[src/rtl/hilo_muldiv_unit.sv]
// Iterative multiply/divide engine owning the architectural HI/LO registers.
// Shift-add multiply and restoring divide, one bit per cycle, start/busy/done handshake.
module hilo_muldiv_unit (
  input  logic        Clk,
  input  logic        Reset,
  input  logic        Start,
  input  logic [2:0]  Op,
  input  logic [31:0] A,
  input  logic [31:0] B,
  output logic        Busy,
  output logic        Done,
  output logic        DivByZero,
  output logic [31:0] HI,
  output logic [31:0] LO,
  output logic [2:0]  o_dbg_state
);

  localparam logic [2:0] OP_MULT  = 3'b000;
  localparam logic [2:0] OP_MULTU = 3'b001;
  localparam logic [2:0] OP_MADD  = 3'b010;
  localparam logic [2:0] OP_MSUB  = 3'b011;
  localparam logic [2:0] OP_DIV   = 3'b100;
  localparam logic [2:0] OP_DIVU  = 3'b101;
  localparam logic [2:0] OP_MTHI  = 3'b110;
  localparam logic [2:0] OP_MTLO  = 3'b111;

  typedef enum logic [2:0] {
    ST_IDLE = 3'd0,
    ST_MUL  = 3'd1,
    ST_DIV  = 3'd2,
    ST_ACC  = 3'd3,
    ST_FIN  = 3'd4
  } state_t;

  state_t r_state;
  state_t w_next_state;

  logic [2:0]  r_op;
  logic [31:0] r_hi;
  logic [31:0] r_lo;
  logic [63:0] r_hilo_q;
  logic [63:0] r_acc;
  logic [63:0] r_mcand;
  logic [31:0] r_mplier;
  logic [31:0] r_quot;
  logic [31:0] r_rem;
  logic [31:0] r_divs;
  logic [4:0]  r_cnt;
  logic        r_neg;
  logic        r_rem_neg;
  logic        r_bzero;
  logic        r_done;
  logic        r_dbz;

  logic        w_accept;
  logic        w_signed_op;
  logic        w_a_neg;
  logic        w_b_neg;
  logic [31:0] w_a_mag;
  logic [31:0] w_b_mag;
  logic        w_is_div;
  logic        w_last_iter;
  logic [32:0] w_shift;
  logic        w_ge;
  logic [31:0] w_diff;
  logic [63:0] w_prod_signed;
  logic [31:0] w_quot_final;
  logic [31:0] w_rem_final;

  // A request is only taken when fully idle and the previous Done has cleared.
  assign w_accept    = (r_state == ST_IDLE) && Start && !r_done;
  assign w_signed_op = (Op == OP_MULT) || (Op == OP_MADD) || (Op == OP_MSUB) || (Op == OP_DIV);
  assign w_a_neg     = w_signed_op && A[31];
  assign w_b_neg     = w_signed_op && B[31];
  assign w_a_mag     = w_a_neg ? (32'd0 - A) : A;
  assign w_b_mag     = w_b_neg ? (32'd0 - B) : B;
  assign w_is_div    = (Op == OP_DIV) || (Op == OP_DIVU);
  assign w_last_iter = (r_cnt == 5'd31);

  // Restoring step: remainder never exceeds the divisor, so the low 32 bits suffice.
  assign w_shift = {r_rem, r_quot[31]};
  assign w_ge    = (w_shift >= {1'b0, r_divs});
  assign w_diff  = w_shift[31:0] - r_divs;

  assign w_prod_signed = r_neg ? (64'd0 - r_acc) : r_acc;
  assign w_quot_final  = r_neg ? (32'd0 - r_quot) : r_quot;
  assign w_rem_final   = r_rem_neg ? (32'd0 - r_rem) : r_rem;

  always_ff @(posedge Clk or posedge Reset) begin
    if (Reset) r_state <= ST_IDLE;
    else       r_state <= w_next_state;
  end

  always_comb begin
    w_next_state = r_state;
    case (r_state)
      ST_IDLE: begin
        if (w_accept) begin
          if ((Op == OP_MTHI) || (Op == OP_MTLO)) w_next_state = ST_IDLE;
          else if (w_is_div)                      w_next_state = (B == 32'd0) ? ST_FIN : ST_DIV;
          else                                    w_next_state = ST_MUL;
        end
      end
      ST_MUL: begin
        if (w_last_iter)
          w_next_state = ((r_op == OP_MADD) || (r_op == OP_MSUB)) ? ST_ACC : ST_FIN;
      end
      ST_DIV:  if (w_last_iter) w_next_state = ST_FIN;
      ST_ACC:  w_next_state = ST_FIN;
      ST_FIN:  w_next_state = ST_IDLE;
      default: w_next_state = ST_IDLE;
    endcase
  end

  always_comb begin
    Busy        = (r_state != ST_IDLE);
    Done        = r_done;
    DivByZero   = r_dbz;
    HI          = r_hi;
    LO          = r_lo;
    o_dbg_state = r_state;
  end

  always_ff @(posedge Clk or posedge Reset) begin
    if (Reset) begin
      r_op      <= 3'd0;
      r_hi      <= 32'd0;
      r_lo      <= 32'd0;
      r_hilo_q  <= 64'd0;
      r_acc     <= 64'd0;
      r_mcand   <= 64'd0;
      r_mplier  <= 32'd0;
      r_quot    <= 32'd0;
      r_rem     <= 32'd0;
      r_divs    <= 32'd0;
      r_cnt     <= 5'd0;
      r_neg     <= 1'b0;
      r_rem_neg <= 1'b0;
      r_bzero   <= 1'b0;
      r_done    <= 1'b0;
      r_dbz     <= 1'b0;
    end else begin
      r_done <= 1'b0;
      r_dbz  <= 1'b0;
      case (r_state)
        ST_IDLE: begin
          if (w_accept) begin
            r_op      <= Op;
            r_hilo_q  <= {r_hi, r_lo};
            r_acc     <= 64'd0;
            r_mcand   <= {32'd0, w_a_mag};
            r_mplier  <= w_b_mag;
            r_quot    <= w_a_mag;
            r_rem     <= 32'd0;
            r_divs    <= w_b_mag;
            r_cnt     <= 5'd0;
            r_neg     <= w_a_neg ^ w_b_neg;
            r_rem_neg <= w_a_neg;
            r_bzero   <= w_is_div && (B == 32'd0);
            if (Op == OP_MTHI) begin
              r_hi   <= A;
              r_done <= 1'b1;
            end else if (Op == OP_MTLO) begin
              r_lo   <= A;
              r_done <= 1'b1;
            end
          end
        end
        ST_MUL: begin
          if (r_mplier[0]) r_acc <= r_acc + r_mcand;
          r_mcand  <= {r_mcand[62:0], 1'b0};
          r_mplier <= {1'b0, r_mplier[31:1]};
          r_cnt    <= r_cnt + 5'd1;
        end
        ST_DIV: begin
          r_rem  <= w_ge ? w_diff : w_shift[31:0];
          r_quot <= {r_quot[30:0], w_ge};
          r_cnt  <= r_cnt + 5'd1;
        end
        ST_ACC: begin
          r_acc <= (r_op == OP_MADD) ? (r_hilo_q + w_prod_signed) : (r_hilo_q - w_prod_signed);
        end
        ST_FIN: begin
          r_done <= 1'b1;
          case (r_op)
            OP_MULT, OP_MULTU: {r_hi, r_lo} <= w_prod_signed;
            OP_MADD, OP_MSUB:  {r_hi, r_lo} <= r_acc;
            OP_DIV, OP_DIVU: begin
              if (r_bzero) begin
                r_dbz <= 1'b1;
              end else begin
                r_lo <= w_quot_final;
                r_hi <= w_rem_final;
              end
            end
            default: ;
          endcase
        end
        default: ;
      endcase
    end
  end

endmodule

[config.mk]
export PLATFORM = asap7
export DESIGN_NAME = hilo_muldiv_unit
export DESIGN_NICKNAME = d
export VERILOG_FILES = /design/src/rtl/hilo_muldiv_unit.sv
export SDC_FILE = /design/constraint.sdc
export NUM_CORES = 2
export LEC_CHECK = 0
export BUFFER_PORTS_ARGS = -buffer_cell BUFx2_ASAP7_75t_R
export CORE_ASPECT_RATIO = 0.5
export CORE_MARGIN = 2
export CORE_UTILIZATION = 58
export CORNER = TC
export DETAILED_ROUTE_END_ITERATION = 6
export HOLD_SLACK_MARGIN = 2.0
export PLACE_DENSITY = 0.8
export RECOVER_POWER = 25
export SLEW_MARGIN = 20
export SYNTH_ARGS = -nofsm -noshare
export SYNTH_HDL_FRONTEND = slang
export SYNTH_SLANG_ARGS = --single-unit
export TNS_END_PERCENT = 30
[constraint.sdc]
# times in ps, capacitances in fF
create_clock -name Clk -period 1290 [get_ports Clk]
set_clock_uncertainty 20 [all_clocks]
set_input_delay 193.5 -clock Clk [delete_from_list [all_inputs] [get_ports Clk]]
set_output_delay 193.5 -clock Clk [all_outputs]
set_load 1 [all_outputs]
* Yosys cells after proc, flatten, opt, wreduce, memory -nomap -nowiden
Index checks and enable logic that the tools add are counted.
** Storage, ports and cells
- Flip-flop bits (word level) :: 400
- Output and inout port bits :: 70
** Cells by class
- Add/sub/neg operators :: 10
- Order comparisons :: 1
- Equal/unequal tests :: 25
- Muxes and demuxes :: 46
- Bitwise operators :: 1
- Reduce and logical (&&, ||, !) cells :: 34
** Operator list (number)
- $mux W32 :: 15
- $mux W64 :: 5
- $pmux W32 S2 :: 5
- $pmux W32 S3 :: 2
- $pmux W64 S3 :: 1
- $add A64 B64 Y64 :: 2
- $pmux W64 S2 :: 1
- $sub A1 B32 Y32 const A :: 4
- $sub A1 B64 Y64 const A :: 1
- $sub A64 B64 Y64 :: 1
- $ge A33 B32 Y1 :: 1
- $logic_not A32 Y1 :: 1
- $sub A32 B32 Y32 :: 1
- $eq A3 B3 Y1 const B :: 7
- $mux W3 :: 7
- $eq A3 B2 Y1 const B :: 6
- $pmux W3 S4 :: 1
- $ne A2 B2 Y1 const B :: 5
- $pmux W5 S2 :: 1
- $logic_not A3 Y1 :: 3
- $reduce_and A2 Y1 :: 4
- $reduce_bool A2 Y1 :: 4
- $reduce_or A2 Y1 :: 4
- $eq A3 B1 Y1 const B :: 2
- 16 further kinds :: 33

* Logic depth before layout (Yosys ltp)
- Depth in word-level cells :: 8
- Mapped depth :: 20
- Gate-level depth less buffers :: 18

* Worst setup path before layout
OpenSTA, ideal clock, no wires.
- Kind :: input to register
- Start point :: in B[3]
- End point :: reg r_state[1] (netlist: o_dbg_state[1])
- Arrival time :: 750.8 ps
- Slack :: 510.7 ps
- Stages :: 14
- Cells stage by stage :: OR4x1 OR3x1 OR3x1 OR4x1 OR4x1 OR5x1 OR4x1 OR3x1 OR3x1 OR3x1 OR5x1 OA21x2 AO21x1 AO21x1
** On the way
- Word-level cells in the longest chain between the ends :: 6
** Ends and longest elaborated chain
- start, declared :: RTL line 9 : input logic [31:0] B,
- $logic_not A32 Y1 :: RTL line 100 : else if (w_is_div) w_next_state = (B == 32'd0) ? ST_FIN : ST_DIV;
- $mux W3 (2 in series) :: RTL line 100
- $mux W3 :: RTL line 99 : if ((Op == OP_MTHI) || (Op == OP_MTLO)) w_next_state = ST_IDLE;
- $mux W3 :: RTL line 98 : if (w_accept) begin
- $pmux W3 S4 :: RTL line 96 : case (r_state)
- end signal, assigned :: RTL line 91 : else r_state <= w_next_state;
- end, declared :: RTL line 35 : state_t r_state;
No other way between the ends. The select of a mux whose other input is x is not followed.
A chain may end at the register's enable or synchronous reset.

* Final worst setup path
- Start point :: reg r_op[1]
- End point :: reg r_acc[57]
** On the way
- Word-level cells in the longest chain between the ends :: 3
** Ends and longest elaborated chain
- start, declared :: RTL line 38 : logic [2:0] r_op;
- start signal, assigned :: RTL line 148 : r_op <= Op;
- $eq A3 B2 Y1 :: RTL line 181 : r_acc <= (r_op == OP_MADD) ? (r_hilo_q + w_prod_signed) : (r_hilo_q - w_prod_signed);
- $mux W64 :: RTL line 181
- $pmux W64 S3 :: RTL line 145 : case (r_state)
- end signal, assigned :: RTL line 170 : if (r_mplier[0]) r_acc <= r_acc + r_mcand;
- end signal, assigned :: RTL line 181
- end, declared :: RTL line 42 : logic [63:0] r_acc;
No other way between the ends.

==> flow_summary.toml <==
[sta]
tightest_slew_ps = 370.7
max_slew_margin_pct = -15.83
period_share_pct = 72.16
final-setup-viol-count = 0
min_period_ps = 930.9
holdWs_ps = 38.51
drv_slew = 130
setup-tns-final_ps = 0
max_freq_mhz = 1074
rsz0062_at_grt = "false"
hold_violations = 0

[route]
vias_per_cell = 9.404
vias = 46571
first_iter_violations = 1495
routedWlPerCell_um = 3.192
drt-total-wl_um = 15810
dr.pass1.iters = 6
ant_nets = 0
remaining_drc_errors = 0

[floorplan]
core_sq_um = 970.8
die_w_um = 48.45
start_util_pct = 59.01
io_pins = 140
num_rows = 81
dieArea_sq_um = 1270
die_h_um = 26.22

[min_path]
hp-class = "reg2reg"

[setup_path]
path_class = "reg2reg"
path_max_fanout = 36
arrival_ps = 975
worst_setup_path_start_kind = "flop"
end_kind = "flop"
crit_required_ps = 1335

[layout]
final_area_sq_um = 599.7
n_antenna_cell = 0
nets = 4814
n_fill_cell = 4886
areaGrowthSynthToFinish_pct = 4.683
final_util_pct = 61.78
drive_gt1_share_pct = 36.34

[clock_tree]
cts_setup_buffers = 0
cts_buffer_depth = 3
clock_latency_ps = 94
clk_pin_slew_worst_paths_ps = 17
clock_sinks = 400
cts_hold_buf = 0
root_buffer = "BUFx16f"
cts_made_buffers = 22
cts_max_level = 1
cts.repair.resized = 0
cts_tree = "done"

[synthesis]
syn_area_sq_um = 572.9
netlist_top_cells_count = "485 x AO21x1, 400 x DFFASRHQNx1, 370 x XNOR2x2"
ys_ff_latch = 400
yosysUniqueCellTypes = 41
synth.largest_area_cell = "DFFASRHQNx1"
avgSynthCellArea_sq_um = 0.1289
synth.most_common_cell = "AO21x1"
synthTopCellsByArea = "DFFASRHQNx1 26%, XNOR2x2 10%, AO21x1 7.4%"
synth_top_area_share_pct = 26.47
syn_inst = 4445
ys.flop_type = "DFFASRHQNx1"
yosysSeqAreaShare_pct = 26.47
yosys_warnings = 1
synthArstFlopShare_pct = 100.0

[status]
violations = "max-slew violations"
outcome = "finished with violations"

[global_route]
grt_pass1_vias = 38786
grt_start_max_net_pins = 136
overflow = 0
grt_use_total_pct = 14.12
grt_pass1_wl_um = 22920

[place]
dp_hpwl_um = 11940
gp_congestion = 0.6689
numPortBuffers = 139
place_area_sq_um = 587.2

[power]
peakVddDrop_mv = 3.979
leakage_nw = 455.6
power_density_nw_per_um2 = 7638

[job]
max_cap_violations = 0
[worst paths after layout]
path                                to  slack (ps)  cells after the start    start
max                          r_acc[57]         359                     15  r_op[1]
min reg2reg                      LO[6]          39                      1    LO[6]
max reg2reg                  r_acc[57]         359                     15  r_op[1]
min                              LO[6]          39                      1    LO[6]
max in group asynchronous  r_mcand[58]         561                      6    Reset
min in group asynchronous        LO[7]         170                      3    Reset
[routing by layer]
| layer | wire length (um) | track usage, % | up-vias |
|---|---|---|---|
| M6 | 24 | 0.1089 | 2 |
| M7 | 2 | 0 | - |
| M5 | 504 | 2.547 | 14 |
| M2 | 4994 | 33.85 | 25312 |
| M3 | 7259 | 27.20 | 4896 |
| M1 | - | - | 15908 |
| M4 | 3023 | 5.602 | 439 |
[cells in the final DEF, fill, tap and decap left out, types with 6 or more instances in the layout]
master / synthesis / routed
AO21x1: 485 / 484
DFFASRHQNx1: 400 / 400
TIEHIx1: 1 / 400
XNOR2x2: 370 / 370
INVx1: 342 / 341
OA21x2: 317 / 317
AND2x2: 269 / 269
NAND2x1: 224 / 224
NOR2x1: 154 / 154
AND3x1: 149 / 149
OR3x1: 147 / 147
OAI21x1: 146 / 146
BUFx2: 305 / 144
XOR2x2: 142 / 142
MAJx2: 123 / 123
OR2x2: 114 / 114
AND4x1: 110 / 110
AO221x1: 102 / 102
OA211x2: 97 / 97
AOI21x1: 75 / 75
AO32x1: 61 / 61
AO22x1: 46 / 46
AND5x1: 43 / 43
OR4x1: 27 / 27
AOI211x1: 26 / 26
OAI22x1: 24 / 24
NAND3x1: 24 / 24
BUFx3: 0 / 23
BUFx24: 0 / 19
OA22x2: 17 / 17
OA31x2: 14 / 14
AO211x2: 12 / 12
AO31x2: 12 / 12
NOR3x1: 12 / 12
OA222x2: 12 / 12
OR5x1: 10 / 10
AOI221x1: 10 / 10
BUFx6f: 0 / 7
BUFx16f: 0 / 6
[metrics by stage]
stage	power, mW	worst slack, ps	std cells
5_1_grt	4.693	355.8	4952
6_report	4.581	359.1	4952
2_1_floorplan	3.785	510.7	4844
4_1_cts	4.504	363.9	4944
3_5_place_dp	4.183	362.4	4910
3_3_place_gp	4.141	375.1	4910
[worst max-delay path, stage by stage, from the launching register on]
cell and delay [ps]:
DFFASRHQNx1 135, INVx1 122, AO31x2 81, BUFx3 65, AO32x1 57, XOR2x2 44, XNOR2x2 34, AND5x1 52
AND5x1 46, AO211x2 40, AO21x1 37, AO21x1 34, AO21x1 24, XNOR2x2 36, OAI21x1 11, AO22x1 26
[where the power goes]
group	internal, mW	switching [mW]
clock	0.183	0.138
combinational	1.70	1.72
sequential	0.569	0.276
[flip-flops by register name, summed over array words and instances, names as in the netlist]
register	count
DivByZero	1
o_dbg_state	3
r_cnt	5
Done	1
r_acc	64
r_quot	32
r_hilo_q	64
r_op	3
r_rem	32
LO	32
r_bzero	1
r_rem_neg	1
r_divs	32
r_mplier	32
r_neg	1
HI	32
r_mcand	64
[cell type report]
| class | count | area [sq um] | share of cell area (%) |
|---|---|---|---|
| Sequential cell | 400 | 151.6 | 25.28 |
| Multi-Input combinational cell | 3397 | 384.0 | 64.04 |
| Clock buffer | 28 | 10.34 | 1.724 |
| Inverter | 342 | 15.06 | 2.511 |
| Timing Repair Buffer | 176 | 14.42 | 2.404 |
| Tie cell | 400 | 17.50 | 2.917 |
| Tap cell | 203 | 5.919 | 0.9870 |
| Clock inverter | 6 | 0.8165 | 0.1361 |
[kinds of logic after synthesis]
group	count (synthesis)	synth area share (%)
AOI/OAI and AO/OA	1474	29.04
and+or+nand+nor	1283	20.67
buffers and inverters	647	6.492
xor gates and xnor gates	512	14.33
DFF	400	26.47
adders and majority gates	128	2.995
other	1	0.007635
Power figures use the tool's default switching activity.
